This design was run with a modified .lib file in place of the original IHP SG13G2 PDK's. Gate delays, capacitances and power were changed (see the excerpt below), so these are not the results of the original IHP SG13G2. The PDK's .lef, .gds and wire RC files are unchanged.

==> src/rtl/idexe_fwd.sv <==
// idexe_fwd: decode-side operand stage. Forwards EXE/MEM results onto the
// register file read data, detects load-use hazards (one-cycle stall with a
// bubble), and holds the ID/EXE pipeline register feeding the ALU.
module idexe_fwd #(
  parameter int CNT_W = 16
) (
  input  logic             clk,
  input  logic             clrn,
  input  logic [4:0]       rs,
  input  logic [4:0]       rt,
  input  logic             use_rs,
  input  logic             use_rt,
  input  logic [31:0]      qa,
  input  logic [31:0]      qb,
  input  logic             dwreg,
  input  logic             dm2reg,
  input  logic             dwmem,
  input  logic             daluimm,
  input  logic [3:0]       daluc,
  input  logic [31:0]      dimm,
  input  logic [4:0]       drn,
  input  logic [31:0]      ealu,
  input  logic             mwreg,
  input  logic             mm2reg,
  input  logic [4:0]       mrn,
  input  logic [31:0]      malu,
  input  logic [31:0]      mmo,
  output logic             ewreg,
  output logic             em2reg,
  output logic             ewmem,
  output logic             ealuimm,
  output logic [3:0]       ealuc,
  output logic [31:0]      ea,
  output logic [31:0]      eb,
  output logic [31:0]      eimm,
  output logic [4:0]       ern,
  output logic             wpcir,
  output logic [CNT_W-1:0] stall_cnt
);

  logic        exe_hit_a, exe_hit_b;
  logic        mem_hit_a, mem_hit_b;
  logic [31:0] mem_val;
  logic [31:0] fwd_a, fwd_b;
  logic        stall;

  // Operand forwarding: EXE result first, then MEM (memory data for loads),
  // otherwise the register file value. Register 0 is never forwarded. A load
  // in EXE has no result yet, so it is excluded here and handled by stall.
  always_comb begin
    exe_hit_a = ewreg & ~em2reg & (ern != 5'd0) & (ern == rs);
    exe_hit_b = ewreg & ~em2reg & (ern != 5'd0) & (ern == rt);
    mem_hit_a = mwreg & (mrn != 5'd0) & (mrn == rs);
    mem_hit_b = mwreg & (mrn != 5'd0) & (mrn == rt);
    mem_val   = mm2reg ? mmo : malu;
    fwd_a     = qa;
    fwd_b     = qb;
    if (exe_hit_a)      fwd_a = ealu;
    else if (mem_hit_a) fwd_a = mem_val;
    if (exe_hit_b)      fwd_b = ealu;
    else if (mem_hit_b) fwd_b = mem_val;
  end

  // Load-use hazard: the load in EXE produces data one cycle too late.
  always_comb begin
    stall = ewreg & em2reg & (ern != 5'd0) &
            ((use_rs & (ern == rs)) | (use_rt & (ern == rt)));
    wpcir = ~stall;
  end

  // ID/EXE pipeline register; a stall loads an all-zero bubble (NOP).
  always_ff @(posedge clk) begin
    if (!clrn || stall) begin
      ewreg   <= 1'b0;
      em2reg  <= 1'b0;
      ewmem   <= 1'b0;
      ealuimm <= 1'b0;
      ealuc   <= 4'd0;
      ea      <= 32'd0;
      eb      <= 32'd0;
      eimm    <= 32'd0;
      ern     <= 5'd0;
    end else begin
      ewreg   <= dwreg;
      em2reg  <= dm2reg;
      ewmem   <= dwmem;
      ealuimm <= daluimm;
      ealuc   <= daluc;
      ea      <= fwd_a;
      eb      <= fwd_b;
      eimm    <= dimm;
      ern     <= drn;
    end
  end

  // Saturating count of stall cycles since reset.
  always_ff @(posedge clk) begin
    if (!clrn) begin
      stall_cnt <= '0;
    end else if (stall && (stall_cnt != {CNT_W{1'b1}})) begin
      stall_cnt <= stall_cnt + CNT_W'(1);
    end
  end

endmodule

==> config.mk <==
export PLATFORM = ihp-sg13g2
export DESIGN_NAME = idexe_fwd
export DESIGN_NICKNAME = d
export VERILOG_FILES = /design/src/rtl/idexe_fwd.sv
export SDC_FILE = /design/constraint.sdc
export NUM_CORES = 1
export LEC_CHECK = 0
export BUFFER_PORTS_ARGS = -buffer_cell sg13g2_buf_2
export CAP_MARGIN = 20
export CORE_ASPECT_RATIO = 1.25
export CORE_MARGIN = 20
export CORE_UTILIZATION = 45
export DETAILED_ROUTE_END_ITERATION = 10
export LIB_FILES = /design/modified/sg13g2_stdcell_typ_1p20V_25C.lib
export PLACE_DENSITY = 0.79
export SYNTH_ARGS = -nofsm -noshare
export SYNTH_HDL_FRONTEND = slang
export SYNTH_SLANG_ARGS = --single-unit
==> constraint.sdc <==
create_clock -name clk -period 1.8 [get_ports clk]
set_input_delay 0.27 -clock clk [delete_from_list [all_inputs] [get_ports clk]]
set_output_delay 0.27 -clock clk [all_outputs]
set_load 0.01 [all_outputs]
==> ihp-sg13g2_excerpts/config.mk <==
# Some lines of ihp-sg13g2/config.mk
# The design's config.mk overrides what is set with ?=.
export DONT_USE_CELLS += \
sg13g2_lgcp_1 \
sg13g2_sighold \
sg13g2_slgcp_1 \
sg13g2_dfrbp_2
export CORE_MARGIN ?= 17.5
export PLACE_DENSITY ?= 0.65
export MIN_ROUTING_LAYER    ?= Metal2
export MAX_ROUTING_LAYER    ?= Metal5
==> ihp-sg13g2_excerpts/tech.lef <==
# Some lines of ihp-sg13g2/lef/sg13g2_tech.lef
LAYER Metal1
  TYPE ROUTING ;
  DIRECTION HORIZONTAL ;
  PITCH 0.42 ;
  WIDTH 0.16 ;
END Metal1
LAYER Metal2
  TYPE ROUTING ;
  DIRECTION VERTICAL ;
  PITCH 0.48 ;
  WIDTH 0.20 ;
END Metal2
LAYER Metal3
  TYPE ROUTING ;
  DIRECTION HORIZONTAL ;
  PITCH 0.42 ;
  WIDTH 0.20 ;
END Metal3
LAYER Metal4
  TYPE ROUTING ;
  DIRECTION VERTICAL ;
  PITCH 0.48 ;
  WIDTH 0.20 ;
END Metal4
LAYER Metal5
  TYPE ROUTING ;
  DIRECTION HORIZONTAL ;
  PITCH 0.42 ;
  WIDTH 0.20 ;
END Metal5
# Some lines of ihp-sg13g2/lef/sg13g2_stdcell.lef
SITE CoreSite
  CLASS CORE ;
  SIZE 0.48 BY 3.78 ;
END CoreSite
==> ihp-sg13g2_excerpts/setRC.tcl <==
# Some lines of ihp-sg13g2/setRC.tcl
# Resistance in kohm and capacitance in pF, per um of wire. Final timing uses extracted values instead.
set_layer_rc -layer Metal2 -resistance 2.53519E-03 -capacitance 1.69121E-04
set_layer_rc -layer Metal3 -resistance 1.54329E-03 -capacitance 1.82832E-04
set_layer_rc -layer Metal4 -resistance 6.31424E-04 -capacitance 1.66454E-04
set_layer_rc -layer Metal5 -resistance 6.84051E-04 -capacitance 8.57431E-05
set_wire_rc -signal -resistance 2.07259E-03 -capacitance 1.73072E-04
set_wire_rc -clock -resistance 2.48603E-03 -capacitance 1.44812E-04
==> ihp-sg13g2_excerpts/modified/cells.lib <==
/* Modified .lib (not the original IHP SG13G2 values) */
/* An excerpt, not the whole library; the values are the modified ones that the flow read. It holds,
   for a selection of cell families, the type with the most total area after synthesis (run 1). Some
   cells of the worst setup path after synthesis (run 1) are included. Some of that path's arcs have
   their delay table, with only the index points near the path's slews and loads. Where several
   tables fit an arc's edges, the slowest sets its delay; tables that set no delay on this path are
   left out. Further tables are examples, with their first few index points only. Everything else is
   left out. */
/* /design/modified/sg13g2_stdcell_typ_1p20V_25C.lib (modified) */
library (sg13g2_stdcell_typ_1p20V_25C) {
  delay_model : table_lookup;
  capacitive_load_unit (1,pf);
  leakage_power_unit : "1pW";
  time_unit : "1ns";
  voltage_unit : "1V";
  nom_voltage : 1.2;
  power_lut_template (POWER_7x7ds1) {
    variable_1 : input_transition_time;
    variable_2 : total_output_net_capacitance;
  }
  lu_table_template (TIMING_DELAY_7x7ds1) {
    variable_1 : input_net_transition;
    variable_2 : total_output_net_capacitance;
  }
  power_lut_template (passive_POWER_7x1ds1) {
    variable_1 : input_transition_time;
  }
  cell (sg13g2_a21o_1) {
    area : 12.7008;
    cell_leakage_power : 113.973;
    pin (X) {
      direction : "output";
      function : "((A1*A2)+B1)";
      internal_power () {
        related_pin : "B1";
        rise_power (POWER_7x7ds1) {
          index_1 ("0.0186, 0.0966");
          index_2 ("0.001, 0.0234, 0.039");
          values ( \
            "0.00442166, 0.00471607, 0.00471709", \
            "0.00416978, 0.00441964, 0.00451451" \
          );
        }
      }
    }
    pin (A1) {
      direction : "input";
      capacitance : 0.00222842;
    }
    pin (A2) {
      direction : "input";
      capacitance : 0.00230202;
    }
    pin (B1) {
      direction : "input";
      capacitance : 0.00215794;
    }
  }
  cell (sg13g2_a22oi_1) {
    area : 10.8486;
    pin (Y) {
      direction : "output";
      function : "!((A1*A2)+(B1*B2))";
      timing () {
        related_pin : "A1";
        timing_sense : negative_unate;
        timing_type : combinational;
        when : "(A2 * B1)";
        cell_fall (TIMING_DELAY_7x7ds1) {
          index_1 ("0.0966, 0.174");
          index_2 ("0.001, 0.0234");
          values ( \
            "0.12326, 0.294369", \
            "0.156276, 0.354973" \
          );
        }
      }
    }
    pin (A1) {
      direction : "input";
      capacitance : 0.00254496;
    }
    pin (A2) {
      direction : "input";
      capacitance : 0.00253847;
    }
    pin (B1) {
      direction : "input";
      capacitance : 0.00249105;
    }
    pin (B2) {
      direction : "input";
      capacitance : 0.00247262;
    }
  }
  cell (sg13g2_and2_1) {
    area : 9.072;
    cell_leakage_power : 104.584;
    pin (X) {
      direction : "output";
      function : "(A*B)";
      timing () {
        related_pin : "A";
        timing_sense : positive_unate;
        timing_type : combinational;
        cell_rise (TIMING_DELAY_7x7ds1) {
          index_1 ("0.0186, 0.0966");
          index_2 ("0.001, 0.0234");
          values ( \
            "0.0987833, 0.201272", \
            "0.146746, 0.250685" \
          );
        }
      }
    }
    pin (A) {
      direction : "input";
      capacitance : 0.00188149;
    }
    pin (B) {
      direction : "input";
      capacitance : 0.00187673;
    }
  }
  cell (sg13g2_buf_4) {
    area : 14.5152;
    cell_leakage_power : 266.51;
    pin (X) {
      direction : "output";
      function : "A";
    }
    pin (A) {
      direction : "input";
      capacitance : 0.00248044;
    }
  }
  cell (sg13g2_buf_8) {
    area : 23.5872;
    pin (X) {
      direction : "output";
      function : "A";
      timing () {
        related_pin : "A";
        timing_sense : positive_unate;
        timing_type : combinational;
        cell_fall (TIMING_DELAY_7x7ds1) {
          index_1 ("0.0186, 0.0966");
          index_2 ("0.001, 0.1872, 0.312");
          values ( \
            "0.100235, 0.204449, 0.26124", \
            "0.159315, 0.265452, 0.322339" \
          );
        }
      }
    }
    pin (A) {
      direction : "input";
      capacitance : 0.00573907;
    }
  }
  cell (sg13g2_dfrbpq_1) {
    area : 48.9888;
    cell_leakage_power : 479.885;
    pin (Q) {
      direction : "output";
      function : "IQ";
      timing () {
        related_pin : "CLK";
        timing_sense : non_unate;
        timing_type : rising_edge;
        cell_fall (TIMING_DELAY_7x7ds1) {
          index_1 ("0.0186, 0.0966");
          index_2 ("0.0234, 0.039");
          values ( \
            "0.223756, 0.260792", \
            "0.264133, 0.301315" \
          );
        }
      }
    }
    pin (CLK) {
      direction : "input";
      capacitance : 0.00224344;
      internal_power () {
        rise_power (passive_POWER_7x1ds1) {
          index_1 ("0.0186, 0.0966");
          values ( \
            "0.00784323, 0.00756895" \
          );
        }
      }
    }
    pin (D) {
      direction : "input";
      capacitance : 0.00114989;
    }
    pin (RESET_B) {
      direction : "input";
      capacitance : 0.00412019;
    }
    ff (IQ,IQN) {
      clear : "RESET_B'";
      clocked_on : "CLK";
      next_state : "D";
    }
  }
  cell (sg13g2_inv_1) {
    area : 5.4432;
    cell_leakage_power : 44.7323;
    pin (Y) {
      direction : "output";
      function : "!(A)";
      timing () {
        related_pin : "A";
        timing_sense : negative_unate;
        timing_type : combinational;
        cell_rise (TIMING_DELAY_7x7ds1) {
          index_1 ("0.0186, 0.0966, 0.174");
          index_2 ("0.001, 0.0234, 0.039");
          values ( \
            "0.0394842, 0.163002, 0.246023", \
            "0.0764801, 0.244568, 0.330897", \
            "0.0949619, 0.309178, 0.405575" \
          );
        }
      }
    }
    pin (A) {
      direction : "input";
      capacitance : 0.00220794;
    }
  }
  cell (sg13g2_mux2_1) {
    area : 18.144;
    cell_leakage_power : 332.558;
    pin (X) {
      direction : "output";
      function : "(!S*A0)+(S*A1)";
      timing () {
        related_pin : "S";
        timing_sense : negative_unate;
        timing_type : combinational;
        when : "(A0 * !A1)";
        cell_fall (TIMING_DELAY_7x7ds1) {
          index_1 ("0.174, 0.3294");
          index_2 ("0.001, 0.0234");
          values ( \
            "0.315024, 0.422419", \
            "0.364765, 0.472314" \
          );
        }
      }
    }
    pin (A0) {
      direction : "input";
      capacitance : 0.00228005;
    }
    pin (A1) {
      direction : "input";
      capacitance : 0.00236538;
    }
    pin (S) {
      direction : "input";
      capacitance : 0.00414125;
    }
  }
  cell (sg13g2_nand3_1) {
    area : 9.072;
    cell_leakage_power : 89.8003;
    pin (Y) {
      direction : "output";
      function : "!(A*B*C)";
      timing () {
        related_pin : "A";
        timing_sense : negative_unate;
        timing_type : combinational;
        cell_rise (TIMING_DELAY_7x7ds1) {
          index_1 ("0.0186, 0.0966, 0.174");
          index_2 ("0.001, 0.0234, 0.039");
          values ( \
            "0.0394526, 0.137656, 0.204244", \
            "0.0759131, 0.203847, 0.272575", \
            "0.0940055, 0.256445, 0.333094" \
          );
        }
      }
      internal_power () {
        related_pin : "C";
        rise_power (POWER_7x7ds1) {
          index_1 ("0.0186, 0.0966");
          index_2 ("0.001, 0.0234");
          values ( \
            "0.00221195, 0.00222316", \
            "0.00201227, 0.00212281" \
          );
        }
      }
    }
    pin (A) {
      direction : "input";
      capacitance : 0.00290857;
    }
    pin (B) {
      direction : "input";
      capacitance : 0.00303958;
    }
    pin (C) {
      direction : "input";
      capacitance : 0.00300896;
    }
  }
  cell (sg13g2_nor2_1) {
    area : 7.2576;
    cell_leakage_power : 117.751;
    pin (Y) {
      direction : "output";
      function : "!(A+B)";
    }
    pin (A) {
      direction : "input";
      capacitance : 0.00246295;
    }
    pin (B) {
      direction : "input";
      capacitance : 0.00236444;
    }
  }
  cell (sg13g2_nor3_2) {
    area : 16.3296;
    pin (Y) {
      direction : "output";
      function : "!(A+B+C)";
      timing () {
        related_pin : "B";
        timing_sense : negative_unate;
        timing_type : combinational;
        cell_rise (TIMING_DELAY_7x7ds1) {
          index_1 ("0.0186, 0.0966, 0.174");
          index_2 ("0.001, 0.0468, 0.078");
          values ( \
            "0.113868, 0.474135, 0.715695", \
            "0.157069, 0.525339, 0.767853", \
            "0.182697, 0.571428, 0.814405" \
          );
        }
      }
    }
    pin (A) {
      direction : "input";
      capacitance : 0.00466535;
    }
    pin (B) {
      direction : "input";
      capacitance : 0.00465896;
    }
    pin (C) {
      direction : "input";
      capacitance : 0.0045132;
    }
  }
  cell (sg13g2_o21ai_1) {
    area : 9.072;
    cell_leakage_power : 162.099;
    pin (Y) {
      direction : "output";
      function : "!((A1+A2)*B1)";
      timing () {
        related_pin : "A1";
        timing_sense : negative_unate;
        timing_type : combinational;
        cell_rise (TIMING_DELAY_7x7ds1) {
          index_1 ("0.0186, 0.0966");
          index_2 ("0.001, 0.0234");
          values ( \
            "0.0868939, 0.290715", \
            "0.123953, 0.332842" \
          );
        }
      }
    }
    pin (A1) {
      direction : "input";
      capacitance : 0.00340527;
    }
    pin (A2) {
      direction : "input";
      capacitance : 0.00337401;
    }
    pin (B1) {
      direction : "input";
      capacitance : 0.00324173;
    }
  }
  cell (sg13g2_or3_1) {
    area : 12.7008;
    cell_leakage_power : 128.019;
    pin (X) {
      direction : "output";
      function : "(A+B+C)";
      timing () {
        related_pin : "A";
        timing_sense : positive_unate;
        timing_type : combinational;
        cell_rise (TIMING_DELAY_7x7ds1) {
          index_1 ("0.0186, 0.0966, 0.174");
          index_2 ("0.001, 0.0234");
          values ( \
            "0.0813411, 0.166568", \
            "0.132857, 0.218581", \
            "0.167881, 0.254981" \
          );
        }
      }
    }
    pin (A) {
      direction : "input";
      capacitance : 0.00204944;
    }
    pin (B) {
      direction : "input";
      capacitance : 0.00199683;
    }
    pin (C) {
      direction : "input";
      capacitance : 0.00189843;
    }
  }
  cell (sg13g2_tiehi) {
    area : 7.2576;
    cell_leakage_power : 77.8086;
    pin (L_HI) {
      direction : "output";
      function : "1";
    }
  }
  cell (sg13g2_xor2_1) {
    area : 14.5152;
    cell_leakage_power : 208.843;
    pin (X) {
      direction : "output";
      function : "(A^B)";
      timing () {
        related_pin : "A";
        timing_sense : positive_unate;
        timing_type : combinational;
        when : "!B";
        cell_fall (TIMING_DELAY_7x7ds1) {
          index_1 ("0.0186, 0.0966");
          index_2 ("0.001, 0.0234");
          values ( \
            "0.160412, 0.273018", \
            "0.213345, 0.327806" \
          );
        }
      }
    }
    pin (A) {
      direction : "input";
      capacitance : 0.00471112;
    }
    pin (B) {
      direction : "input";
      capacitance : 0.0042112;
    }
  }
}
# results with the modified .lib
; Word level (Yosys, flattened, before mapping)
; Index checks and enable logic that the tools add are counted.
[word_totals]
reg_bits = 125
in_bits = 226
out_inout_bits = 126
wordCells = 41
[classes]
add_sub_neg = 1
eq_ne = 5
mux = 5
n_bitwise = 15
reduce_logical = 5
[ops]
columns = op, count
row1 = 32-bit 2-to-1 mux, 5
row2 = 5-bit equality test, 4
row3 = 16-bit by 1-bit adder with 16-bit output (second input constant), 1
row4 = 16-bit inequality test (second input constant), 1
row5 = 1-bit AND, 12
row6 = 5-bit nonzero test, 2
row7 = 1-bit inverter, 2
row8 = 1-bit logical AND, 1
row9 = 1-bit zero test, 1
row10 = 1-bit logical OR, 1
row11 = 1-bit OR, 1

; Longest topological paths before layout
; Gate-level depths: netlist (run 1).
[depth]
word_depth = 5
mapped_depth = 9
depth_no_buf = 6

; Least setup slack after synthesis (run 1)
; OpenSTA, ideal clock, no wires.
[synth_path]
path_kind = register -> register
from = register ern[4]
to = register stall_cnt[3]
setup_time_ns = 0.138
t_arrival_ns = 1.697
t_required_ns = 1.662
slack_ns = -0.035
stages_incl_launch_ff = 8
path_buffers = 2
period_less_slack_ns = 1.835
cell_sequence = dfrbpq_1 -> xor2_1 -> nor3_2 -> a22oi_1 -> buf_2 -> buf_8 -> nor4_2 -> mux2_1
[synth_via]
elab_chain_len = 5
word_cells_on_any_way = 9
cone_classes = eq/ne: 2 / bitwise: 5 / reduce/logical: 2
[synth_rtl]
columns = item, line
row1 = "start, declared", 36  ; output logic [4:0] ern,
row2 = "start signal, assigned", 92  ; ern <= drn;
row3 = 5-bit equality test, 67  ; ((use_rs & (ern == rs)) | (use_rt & (ern == rt)));
row4 = 1-bit AND, 67
row5 = 1-bit OR, 67
row6 = 1-bit AND (*), 66  ; stall = ewreg & em2reg & (ern != 5'd0) &
row7 = 1-bit logical AND (*), 100  ; end else if (stall && (stall_cnt != {CNT_W{1'b1}})) begin
row8 = "end signal, assigned", 101  ; stall_cnt <= stall_cnt + CNT_W'(1);
row9 = "end, declared", 38  ; output logic [CNT_W-1:0] stall_cnt
; Mark *: on every way between the ends. The rest lies on a longest branch, timed or not.
; A chain may end at the register's enable or synchronous reset.

; Worst setup path in the final report (run 1)
[layout_path]
from = register ern[3]
to = output wpcir
[layout_via]
elab_chain_len = 5
word_cells_on_any_way = 9
cone_classes = eq/ne: 2 / bitwise: 6 / reduce/logical: 1
[layout_rtl]
columns = item, line
row1 = 5-bit equality test, 67
row2 = 1-bit AND, 67
row3 = 1-bit OR, 67
row4 = 1-bit AND (*), 66
row5 = 1-bit inverter (*), 68  ; wpcir = ~stall;
row6 = "end, declared", 37  ; output logic wpcir,
; Marks and branches as above.

; Use of the excerpt's cells after synthesis (run 1)
[synth_cell_usage]
columns = cell_type, count, total_area_um2
row1 = dfrbpq_1, 125, 6123.6
row2 = nand3_1, 132, 1197.5
row3 = a21o_1, 64, 812.9
row4 = mux2_1, 28, 508.0
row5 = nor2_1, 61, 442.7
row6 = inv_1, 76, 413.7
row7 = buf_4, 28, 406.4
row8 = xor2_1, 18, 261.3
row9 = buf_8, 11, 259.5
row10 = and2_1, 9, 81.6
row11 = o21ai_1, 8, 72.6
row12 = nor3_2, 4, 65.3
row13 = or3_1, 4, 50.8
row14 = a22oi_1, 1, 10.8
row15 = tiehi, 1, 7.3
row16 = other types (20), 242, 2195.4
row17 = all cells, 812, 12909.4

; Cell delays on the worst setup path before layout (run 1)
; OpenSTA, ideal clock, no wires.
[synth_launch]
path_kind = register -> register
launch_clk_at_ns = 0.0000
[synth_arcs]
columns = cell_type, pins, edge_in_out, in_slew_ns, load_cap_pF, cell_delay_ns, t_out_ns
row1 = dfrbpq_1, CLK->Q, rise->fall, 0.0000, 0.0239, 0.2153, 0.2153
row2 = xor2_1, A->X, fall->fall, 0.0857, 0.0047, 0.2246, 0.4399
row3 = nor3_2, B->Y, fall->rise, 0.1055, 0.0073, 0.2113, 0.6512
row4 = a22oi_1, A1->Y, rise->fall, 0.1659, 0.0017, 0.1592, 0.8104
row5 = buf_2, A->X, fall->fall, 0.1034, 0.0130, 0.1843, 0.9947
row6 = buf_8, A->X, fall->fall, 0.0567, 0.0331, 0.1472, 1.1419
row7 = nor4_2, B->Y, fall->rise, 0.0463, 0.0042, 0.2367, 1.3787
row8 = mux2_1, S->X, rise->fall, 0.1819, 0.0012, 0.3183, 1.6970
[synth_path_end]
t_arrival_ns = 1.6970
t_required_ns = 1.6620
slack_ns = -0.0350

# results with the modified .lib
==> metrics.md, run 1 <==
| Metric | Value |
|---|---|
| Post-detailed-route DRC marker count | `0` |
| Unrepaired setup endpoints after global routing | `yes` |
| Class of the tightest hold or removal check | `primary input to flop` |
| Clock tree from TritonCTS | `done` |
| Fmax | `435 MHz` |
| End of the worst register-to-register path | `stall_cnt[1]` |
| Vias | `8,728` |
| Wire length of the first global-routing pass | `64,200 um` |
| Vias per inst | `5.60` |
| N_diodes | `0` |
| Synthesis-to-finish area growth | `74.7%` |
| Initial antenna violation count | `0` |
| Height of the die | `229 um` |
| Worst reg-to-reg setup slack | `-0.48 ns` |
| Depth of the CTS H-tree | `5` |
| Routed WL per cell | `30.2 um` |
| Status | `complete, but fails checks` |
| Routed WL | `47,100 um` |
| Effective utilization at floorplan | `0.461` |
| Startpoint of the worst hold path | `ealu[22]` |
| Arrival time reported for the critical path endpoint | `2.03 ns` |
| Area of the mapped netlist | `0.0129 mm2` |
| Worst R2R Start | `ern[3]` |
| Number of nets still failing antenna checks after routing | `0` |
| Die Area | `0.0439 mm2` |
| Worst-case vdd ir drop | `4980 uV` |
| Tapcells | `0` |
| Max Root-Sink Buffers | `3` |
| Critical setup path kind | `flop to output pin` |
| Post-layout total power | `6.30 mW` |
| Weighted congestion reported at the end of routability-driven placement | `0.629` |
| Total congestion overflow | `0` |
| Worst Setup Start Kind | `flop` |
| Failing checks | `fanout limit, setup timing` |
| Number of port buffers | `351` |
| Iteration count of the initial detailed-routing pass | `5` |
| Worst EP required | `1.53 ns` |
| Power per Cell Area | `279 mW/mm2` |
| Total count of hold-check failures in the final report | `0` |
| Number of distinct library cells after synthesis | `35` |
| Share of the core filled with cells in the final layout | `0.805` |
| Post-synthesis average cell area | `15.9 um2` |
| Cell area reported after detailed placement | `0.0175 mm2` |
| Final std cell area, no fill | `0.0225 mm2` |
| Worst hold stages | `3` |
| Leakage power | `623 nW` |
| End point of the worst hold path | `eb[22]` |
| Violation count after the first detailed-routing iteration | `655` |
| Clock network latency to the later pin of the worst-skew pair | `0.57 ns` |
| Clock slew at the register clock pins of the worst setup and hold paths | `0.04 ns` |
| Standard cell core area | `0.0280 mm2` |
| Pin count of the biggest net entering global routing | `17` |
| # clock sinks | `125` |
| Worst path setup slack after routing | `-0.501 ns` |
| Relative slew margins | `0.844` |
| Number of max-fanout violations in the final report | `1` |
| Number of global-route vias before repair | `8,346` |
| DP HPWL | `32,700 um` |
| Setup crit end kind | `output pin` |
| Count of final max-slew check failures | `0` |
| Total number of nets in the final design | `1,784` |
| Post-Synthesis Cells | `812` |
| Largest clock skew in the final design | `0.0145 ns` |
| Highest fanout seen on the critical path | `3` |
| Worst-Margin Slew | `0.390 ns` |
| Yosys synthesis warning count | `1` |
| Flops & latches, synth | `125` |
| R2r worst-path depth | `8` |
| Global-route usage over all layers | `0.134` |
| Row Count | `49` |
| Clock period minus final worst setup slack | `2.30 ns` |
| Max-capacitance violation count | `0` |
| Final-report setup violation count | `126` |
| Final clock period utilization by the worst path | `1.28` |
| Cell at the root of the clock tree | `buf_8` |
| Layout cell share with drive strength beyond 1 | `0.411` |
| Inserted Clock Buffers | `49` |
| Sequential element share of the synthesized area | `0.474` |
| Die width | `191 um` |
| Number of top-level pins | `352` |
[power breakdown]
part | internal (mW) | switching [mW] | total [mW]
sequential | 2.76 | 0.0257 | 2.78
clock | 1.72 | 0.933 | 2.65
combinational | 0.402 | 0.462 | 0.865
total | 4.88 | 1.42 | 6.30
[how the worst max path moves through the flow]
stage | cells after the start | slack [ns] | endpoint | start
2_1_floorplan | 7 | -0.03 | stall_cnt[3] | ern[4]
3_3_place_gp | 9 | -0.59 | eb[15] | rt[1]
3_5_place_dp | 8 | -0.66 | eb[22] | mrn[2]
4_1_cts | 7 | -0.43 | wpcir | ern[1]
5_1_grt | 7 | -0.61 | wpcir | ern[3]
6_report | 7 | -0.50 | wpcir | ern[3]
[worst max-delay path: stages, from the launching register on]
cell and delay [ns]:
dfrbpq_2 0.21, xor2_1 0.22, nor3_2 0.24, a22oi_1 0.21, buf_2 0.20, nor2_2 0.14
inv_2 0.11, buf_8 0.15
[cell type report]
class,count,area (um2)
clock buffer,49,1500
tie,125,907
timing repair buffer,645,7670
sequential,125,6130
fill,1003,5460
clock inverter,3,16.3
multi-input combinational,535,5890
inverter,77,425
[through the flow]
stage / setup WS [ns] / hold WS, ns / TNS [ns] / std cells
2_1_floorplan: -0.0350 / 0.373 / -0.0700 / 936
3_3_place_gp: -0.588 / 0.384 / -50.03 / 1404
3_5_place_dp: -0.657 / 0.398 / -54.24 / 1404
4_1_cts: -0.427 / 0.000248 / -13.44 / 1547
5_1_grt: -0.611 / -0.00511 / -43.52 / 1559
6_report: -0.501 / 0.0343 / -35.00 / 1559
[routing by layer]
layer / GRT usage / vias up / routed length, um
Metal5: 0 / - / 15
Metal2: 0.375 / 4036 / 25600
Metal4: 0.00989 / 4 / 4040
Metal3: 0.176 / 503 / 17500
Metal1: - / 4185 / -
[Yosys cell counts (all sizes together)]
| master | number | area (um2) |
|---|---|---|
| nand3 | 132 | 1200 |
| dfrbpq | 125 | 6120 |
| a21oi | 84 | 767 |
| inv | 77 | 421 |
| buf | 74 | 1010 |
| nand2 | 73 | 530 |
| a21o | 64 | 813 |
| nor2 | 62 | 454 |
| mux2 | 28 | 508 |
| xor2 | 18 | 261 |
| nor2b | 13 | 118 |
| nor3 | 11 | 129 |
| and2 | 9 | 81.6 |
| nor4 | 8 | 120 |
| o21ai | 8 | 72.6 |
| nand4 | 7 | 76.2 |
| or3 | 5 | 65.3 |
| a221oi | 3 | 43.5 |
| or2 | 3 | 27.2 |
| and3 | 2 | 25.4 |
| nand2b | 2 | 18.1 |
| a22oi | 1 | 10.8 |
| and4 | 1 | 14.5 |
| nand3b | 1 | 12.7 |
| tiehi | 1 | 7.26 |
[flip-flops by register name (all words and copies together), names as in the netlist]
| register | count |
|---|---|
| ewmem | 1 |
| eimm | 32 |
| ea | 32 |
| stall_cnt | 16 |
| ealuc | 4 |
| eb | 32 |
| em2reg | 1 |
| ern | 5 |
| ealuimm | 1 |
| ewreg | 1 |
[cells in the final DEF (no fill, tap or decap), types with 8 or more instances in the layout]
cell / instances
buf_2: 401
nand3_1: 132
tiehi: 125
dfrbpq_1: 120
buf_1: 112
inv_1: 77
dlygate4sd3_1: 74
nand2_1: 68
a21o_1: 64
a21oi_2: 62
buf_8: 60
buf_16: 46
nor2_2: 45
mux2_1: 28
a21oi_1: 22
xor2_1: 18
nor2_1: 17
nor2b_1: 13
and2_1: 9
o21ai_1: 8
[kinds of logic (layout without fill, tap and decap cells)]
logic type | Yosys count | count (layout) | share of synthesized area
simple gates | 329 | 329 | 0.222
compound gates | 160 | 160 | 0.132
buf+inv | 151 | 774 | 0.111
flops | 125 | 125 | 0.474
mux | 28 | 28 | 0.0394
xor+xnor | 18 | 18 | 0.0202
other cells | 1 | 125 | 0.000562
[what timing repair did]
action | in CTS | in global routing
setup buffers | 33 | 19
hold endpoints to repair | 84 | 4
endpoints found under the setup margin | 121 | 126
hold buffers | 71 | 3
resized for setup | 120 | 151
pin swaps | 37 | 24
No activity file was read; power rests on OpenSTA's default activity.
==> inputs of run 2 (changes only) <==
Settings changed: MAX_ROUTING_LAYER from default to Metal4.
# results with the modified .lib
==> run 2 against run 1 <==
  * The flow still finishes with violations (fanout limit, setup timing)
  * Cell area is the same
  * Register-to-register slack is essentially flat
  * Critical path depth is the same
  * Count of clock-buffer cells in the layout is the same
  * Highest routed layer is now Metal4
==> metrics.md, run 2 (synthesis results as in run 1) <==
| Metric | Value |
|---|---|
| Die width | `191 um (unchanged)` |
| Routed WL per cell | `30.4 um (+0.63%)` |
| Fmax | `436 MHz (+0.20%)` |
| Instance count after placement with tap cells included | `1,404 (unchanged)` |
| Commonest non-fill, non-tap cells in the layout | `401 x buf_2, 132 x nand3_1, 125 x tiehi, 120 x dfrbpq_1, 112 x buf_1` |
| Share of the core filled with cells in the final layout | `0.805 (unchanged)` |
| Most frequent standard cell in the layout excluding fill and tap cells | `buf_2` |
| Critical setup path kind | `flop to output pin` |
| Iteration count of the initial detailed-routing pass | `5 (unchanged)` |
| Height of the die | `229 um (unchanged)` |
| Worst Setup Start Kind | `flop` |
| Vias | `8,675 (-0.61%)` |
| # clock sinks | `125 (unchanged)` |
| Metal3 Wirelength | `17,600 um (+0.61%)` |
| Row Count | `49 (unchanged)` |
| Violation count after the first detailed-routing iteration | `772 (+18%)` |
| Leakage power | `621 nW (-0.26%)` |
| Effective utilization at floorplan | `0.461 (unchanged)` |
| Relative slew margins | `0.842 (-0.00235)` |
| Total count of hold-check failures in the final report | `0 (unchanged)` |
| Worst EP required | `1.53 ns (about the same)` |
| Number of nets still failing antenna checks after routing | `0 (unchanged)` |
| Count of final max-slew check failures | `0 (unchanged)` |
| Worst-Margin Slew | `0.396 ns (+0.00590 ns)` |
| Final sum of negative setup slack | `-33.50 ns (+1.50 ns)` |
| Max Root-Sink Buffers | `3 (unchanged)` |
| Number of max-fanout violations in the final report | `1 (unchanged)` |
| Detail Route Metal4 WL | `4010 um (-0.77%)` |
| Number of top-level pins | `352 (unchanged)` |
| Pin count of the biggest net entering global routing | `17 (unchanged)` |
| Worst path setup slack after routing | `-0.496 ns (+0.00467 ns)` |
| N_diodes | `0 (unchanged)` |
| Inserted Clock Buffers | `49 (unchanged)` |
| Clock slew at the register clock pins of the worst setup and hold paths | `0.04 ns (about the same)` |
| Clock period minus final worst setup slack | `2.30 ns (-0.00468 ns)` |
| Weighted congestion reported at the end of routability-driven placement | `0.795 (+26%)` |
| Die Area | `0.0439 mm2 (unchanged)` |
| Total number of nets in the final design | `1,784 (unchanged)` |
| Final-report setup violation count | `126 (unchanged)` |
| Cell at the root of the clock tree | `buf_8` |
| Max-capacitance violation count | `0 (unchanged)` |
| Wire length of the first global-routing pass | `64,500 um (+0.37%)` |
| Detailed-routing wirelength on Metal2 | `25,800 um (+0.93%)` |
| Final clock period utilization by the worst path | `1.28 (-0.00260)` |
| Registers with the most flip-flops | `ea: 32 flops, eb: 32 flops, eimm: 32 flops` |
| Status | `complete, but fails checks` |
| Initial antenna violation count | `0 (unchanged)` |
| Worst-case vdd ir drop | `4940 uV (-0.87%)` |
| Clock tree from TritonCTS | `done` |
| Class of the tightest hold or removal check | `primary input to flop` |
| DP HPWL | `32,700 um (unchanged)` |
| Layout cell share with drive strength beyond 1 | `0.411 (unchanged)` |
| Power per Cell Area | `280 mW/mm2 (+0.17%)` |
| Tapcells | `0 (unchanged)` |
| Vias per inst | `5.56 (-0.61%)` |
| Total congestion overflow | `0 (unchanged)` |
| Number of global-route vias before repair | `8,385 (+0.47%)` |
| Number of port buffers | `351 (unchanged)` |
| Clock network latency to the later pin of the worst-skew pair | `0.57 ns (about the same)` |
| Failing checks | `fanout limit, setup timing` |
| Global-route usage over all layers | `0.186 (+0.0520)` |
| Arrival time reported for the critical path endpoint | `2.03 ns (about the same)` |
| Setup crit end kind | `output pin` |
| Post-detailed-route DRC marker count | `0 (unchanged)` |
| Smallest hold slack | `0.0296 ns (-0.00474 ns)` |
| Highest fanout seen on the critical path | `3 (unchanged)` |
| Number of non-filler instances in the completed layout | `1,559 (unchanged)` |
| Unrepaired setup endpoints after global routing | `yes` |
| Standard cell core area | `0.0280 mm2 (unchanged)` |
| Largest clock skew in the final design | `0.0132 ns (-0.00127 ns)` |
| Routed WL | `47,400 um (+0.63%)` |
| Depth of the CTS H-tree | `5 (unchanged)` |
| Synthesis-to-finish area growth | `74.7% (unchanged)` |
## run 2: through the flow
stage,setup slack (ns),instance area [um2],power [mW]
after CTS,-0.427,21200,6.12
after global routing,-0.611,22500,6.52
after detailed placement,-0.657,17500,3.43
after floorplan,-0.0350,13800,3.12
final,-0.496,22500,6.31
after global placement,-0.588,17500,3.41
## run 2: cell type report
| cell class | count | area, um2 |
|---|---|---|
| clock buffers | 49 | 1500 |
| inverters | 77 | 425 |
| repair buffers | 645 | 7670 |
| flip-flops and latches | 125 | 6130 |
| clock inverters | 3 | 16.3 |
| multi-input cells | 535 | 5890 |
| fillers | 1004 | 5460 |
| tie cells | 125 | 907 |
## run 2: what timing repair did
item                       4_1_cts  5_1_grt
hold buffers                    71        3
setup buffers                   33       19
gates resized for setup        120      151
setup endpoints to repair      121      126
pin swaps                       37       24
hold endpoints to repair        84        3
## run 2: power by group
| group | internal [mW] | total [mW] | switching [mW] |
|---|---|---|---|
| combinational | 0.402 | 0.865 | 0.462 |
| sequential | 2.76 | 2.78 | 0.0255 |
| clock | 1.72 | 2.66 | 0.944 |
| total | 4.88 | 6.31 | 1.43 |
## run 2: layer usage
layer	global-route usage	part of all wire
Metal5	-	0
Metal4	0.00989	0.085
Metal3	0.176	0.37
Metal2	0.375	0.54
## run 2: worst paths after layout
kind                               startpoint       endpoint  slack [ns]  cells past startpoint
worst max-delay path                   ern[3]          wpcir       -0.50                      7
worst min-delay path                 ealu[22]         ea[22]        0.03                      3
worst max register to register         ern[3]   stall_cnt[1]       -0.48                      8
worst min register to register  stall_cnt[15]  stall_cnt[15]        0.42                      2
## run 2: critical path: stages, from the launching register on
cell      delay, ns
dfrbpq_2       0.21
xor2_1         0.22
nor3_2         0.24
a22oi_1        0.21
buf_2          0.20
nor2_2         0.14
inv_2          0.11
buf_8          0.15
==> inputs of run 3 (changes only) <==
Settings changed: HOLD_SLACK_MARGIN from default to 0.03, PLACE_DENSITY 0.79 to default, PLACE_DENSITY_LB_ADDON from default to 0.05.
# results with the modified .lib
==> run 3 against run 2 <==
  * Highest routed layer unchanged
  * Maximum frequency decreased by 1.4%
  * The flow still finishes with violations (fanout limit, setup timing)
  * Largest cell class unchanged
  * Count of clock-buffer cells in the layout unchanged
  * Critical path type unchanged
  * Critical path depth is the same
  * Power fell by 0.72%
  * Sequential power about the same
==> metrics.md, run 3 (synthesis results as in run 1) <==
| Metric | Value |
|---|---|
| Status | `complete, but fails checks` |
| Failing checks | `fanout limit, setup timing` |
| Iteration count of the initial detailed-routing pass | `4 (-1)` |
| Slowest Stage Delay on Critical Path | `0.25 ns (about the same)` |
| Cell at the root of the clock tree | `buf_8` |
| Power share of the clock group | `0.418 (-0.004)` |
| Final sum of negative setup slack | `-32.75 ns (+0.746 ns)` |
| Violation count after the first detailed-routing iteration | `451 (-42%)` |
| Number of nets still failing antenna checks after routing | `0 (unchanged)` |
| Count of fill cells added during filler insertion | `1,094 (+9.0%)` |
| Area of the multi-input gates | `0.00588 mm2 (-0.28%)` |
| Global-route usage over all layers | `0.189 (+0.00340)` |
| Tapcells | `0 (unchanged)` |
| DP HPWL | `32,200 um (-1.3%)` |
| Detailed-routing wirelength on Metal2 | `23,900 um (-7.5%)` |
| # clock sinks | `125 (unchanged)` |
| Clock tree from TritonCTS | `done` |
| Total congestion overflow | `0 (unchanged)` |
| Final clock period utilization by the worst path | `1.29 (+0.0178)` |
| Row Count | `49 (unchanged)` |
| Setup crit end kind | `output pin` |
| Cell area reported after detailed placement | `0.0177 mm2 (+0.94%)` |
| Count of final max-slew check failures | `0 (unchanged)` |
| Synthesis-to-finish area growth | `73.8%` |
| Number of top-level pins | `352 (unchanged)` |
| Unrepaired setup endpoints after global routing | `yes` |
| Effective utilization at floorplan | `0.461 (unchanged)` |
| Power share of the sequential group | `0.445 (+0.004)` |
| Series of cell instances along the critical path | `xor2_1 > nor3_2 > a22oi_1 > buf_2 > nor2_2 > inv_2 > buf_8` |
| Worst path setup slack after routing | `-0.528 ns (-0.0321 ns)` |
| Worst Setup Start Kind | `flop` |
| Vias per inst | `5.28 (-5.0%)` |
| Worst-case vdd ir drop | `3710 uV (-25%)` |
| Clock slew at the register clock pins of the worst setup and hold paths | `0.04 ns (about the same)` |
| Fmax | `430 MHz (-1.4%)` |
| Smallest hold slack | `0.142 ns (+0.113 ns)` |
| Height of the die | `229 um (unchanged)` |
| Wire length of the first global-routing pass | `65,500 um (+1.6%)` |
| Depth of the CTS H-tree | `5 (unchanged)` |
| Die width | `191 um (unchanged)` |
| Initial antenna violation count | `0 (unchanged)` |
| Number of global-route vias before repair | `8,701 (+3.8%)` |
| Worst EP required | `1.53 ns (about the same)` |
| Final std cell area, no fill | `0.0224 mm2 (-0.50%)` |
| Most frequent standard cell in the layout excluding fill and tap cells | `buf_2` |
| Die Area | `0.0439 mm2 (unchanged)` |
| Detail Route Metal4 WL | `2750 um (-32%)` |
| Power per Cell Area | `279 mW/mm2 (-0.22%)` |
| Largest clock skew in the final design | `0.00804 ns (-0.00515 ns)` |
| Total number of nets in the final design | `1,814 (+1.7%)` |
| Metal3 Wirelength | `19,000 um (+8.2%)` |
| Total internal power | `4.88 mW (about the same)` |
| Relative slew margins | `0.853 (+0.0114)` |
| Placement-stage worst setup slack | `-0.758 ns (-0.101 ns)` |
| Registers with the most flip-flops | `ea: 32 flops, eb: 32 flops, eimm: 32 flops` |
| Highest fanout seen on the critical path | `3 (unchanged)` |
| Total count of hold-check failures in the final report | `0 (unchanged)` |
| Max Root-Sink Buffers | `3 (unchanged)` |
| Vias | `8,397 (-3.2%)` |
| Standard cell with the maximum stage delay on the critical path | `nor3_2` |
| Final-report setup violation count | `125 (-0.79%)` |
| Routed WL | `45,600 um (-3.7%)` |
| Sw frac | `0.221 (-0.00566)` |
| Standard cell core area | `0.0280 mm2 (unchanged)` |
| Post-detailed-route DRC marker count | `0 (unchanged)` |
| Class of the tightest hold or removal check | `primary input to flop` |
| Fraction of power consumed by combinational cells | `0.138 (about the same)` |
| Commonest non-fill, non-tap cells in the layout | `400 x buf_2, 145 x buf_1, 132 x nand3_1, 125 x tiehi, 119 x dfrbpq_1` |
| Inserted Clock Buffers | `49 (unchanged)` |
| Max-capacitance violation count | `0 (unchanged)` |
| Worst-Margin Slew | `0.367 ns (-0.0286 ns)` |
| N_diodes | `0 (unchanged)` |
| Leakage power | `607 nW (-2.3%)` |
| Routed WL per cell | `28.7 um (-5.5%)` |
| Area occupied by registers | `0.00613 mm2 (about the same)` |
| Weighted congestion reported at the end of routability-driven placement | `0.789 (-0.75%)` |
| Pin count of the biggest net entering global routing | `17 (unchanged)` |
| Clock network latency to the later pin of the worst-skew pair | `0.55 ns (-0.02 ns)` |
| Arrival time reported for the critical path endpoint | `2.06 ns (+0.03 ns)` |
| Layout cell share with drive strength beyond 1 | `0.398 (-0.0128)` |
| Critical setup path kind | `flop to output pin` |
| Net Sw Power | `1.39 mW (-3.2%)` |
| Clock period minus final worst setup slack | `2.33 ns (+0.0321 ns)` |
| Number of port buffers | `351 (unchanged)` |
| Number of max-fanout violations in the final report | `1 (unchanged)` |
-- run 3: cell count changes in the layout (fill, tap and decap cells not counted), sizes merged --
cell | before | now
buf | 620 | 647
dlygate4sd3 | 74 | 77
-- run 3: path summary, 6_finish.rpt --
kind | startpoint | endpoint | slack (ns) | cells past startpoint
max reg2reg | ern[3] | stall_cnt[3] | -0.37 | 8
min | qa[18] | ea[18] | 0.14 | 4
max | ern[3] | wpcir | -0.53 | 7
min reg2reg | stall_cnt[15] | stall_cnt[15] | 0.40 | 2
-- run 3: layout make-up --
type,instances,share of cell area
multi-input combinational,535,0.262
clock buffer,49,0.0670
timing repair buffer,675,0.338
tie,125,0.0404
sequential,125,0.273
inverter,77,0.0188
clock inverter,3,0.000728
-- run 3: routing by layer --
metal,GRT usage,part of all wire,vias up
Metal1,-,-,4243
Metal2,0.349,0.52,3856
Metal3,0.201,0.42,298
Metal4,0.0152,0.060,0
Metal5,-,0,-
-- run 3: worst max-delay path, delay by kind of cell (launching register included) --
kind                      cells  cell delay (ns)
buffers and inverters         3             0.46
DFF                           1             0.22
AOI/OAI and AO/OA             1             0.22
xor gates and xnor gates      1             0.22
and+or+nand+nor               2             0.39
-- run 3: per-stage QoR --
stage,cells,util,power (mW)
detailed placement,1426,0.630,3.44
CTS,1579,0.793,6.21
floorplan,936,-,3.12
global placement,1422,0.629,3.43
global route,1589,0.801,6.51
finish,1589,0.801,6.26
-- run 3: power by group through the flow --
stage	sequential (mW)	clock [mW]	combinational [mW]
2_1_floorplan	2.84	0	0.283
3_3_place_gp	2.80	0	0.625
3_5_place_dp	2.81	0	0.636
4_1_cts	2.78	2.61	0.817
5_1_grt	2.79	2.78	0.943
6_report	2.78	2.62	0.862
-- run 3: timing repair --
item / 4_1_cts / 5_1_grt
hold endpoints to repair: 108 / 0
endpoints found under the setup margin: 126 / 126
hold buffers: 77 / 0
gates resized for setup: 215 / 30
pin swaps: 28 / 18
setup buffers: 39 / 17
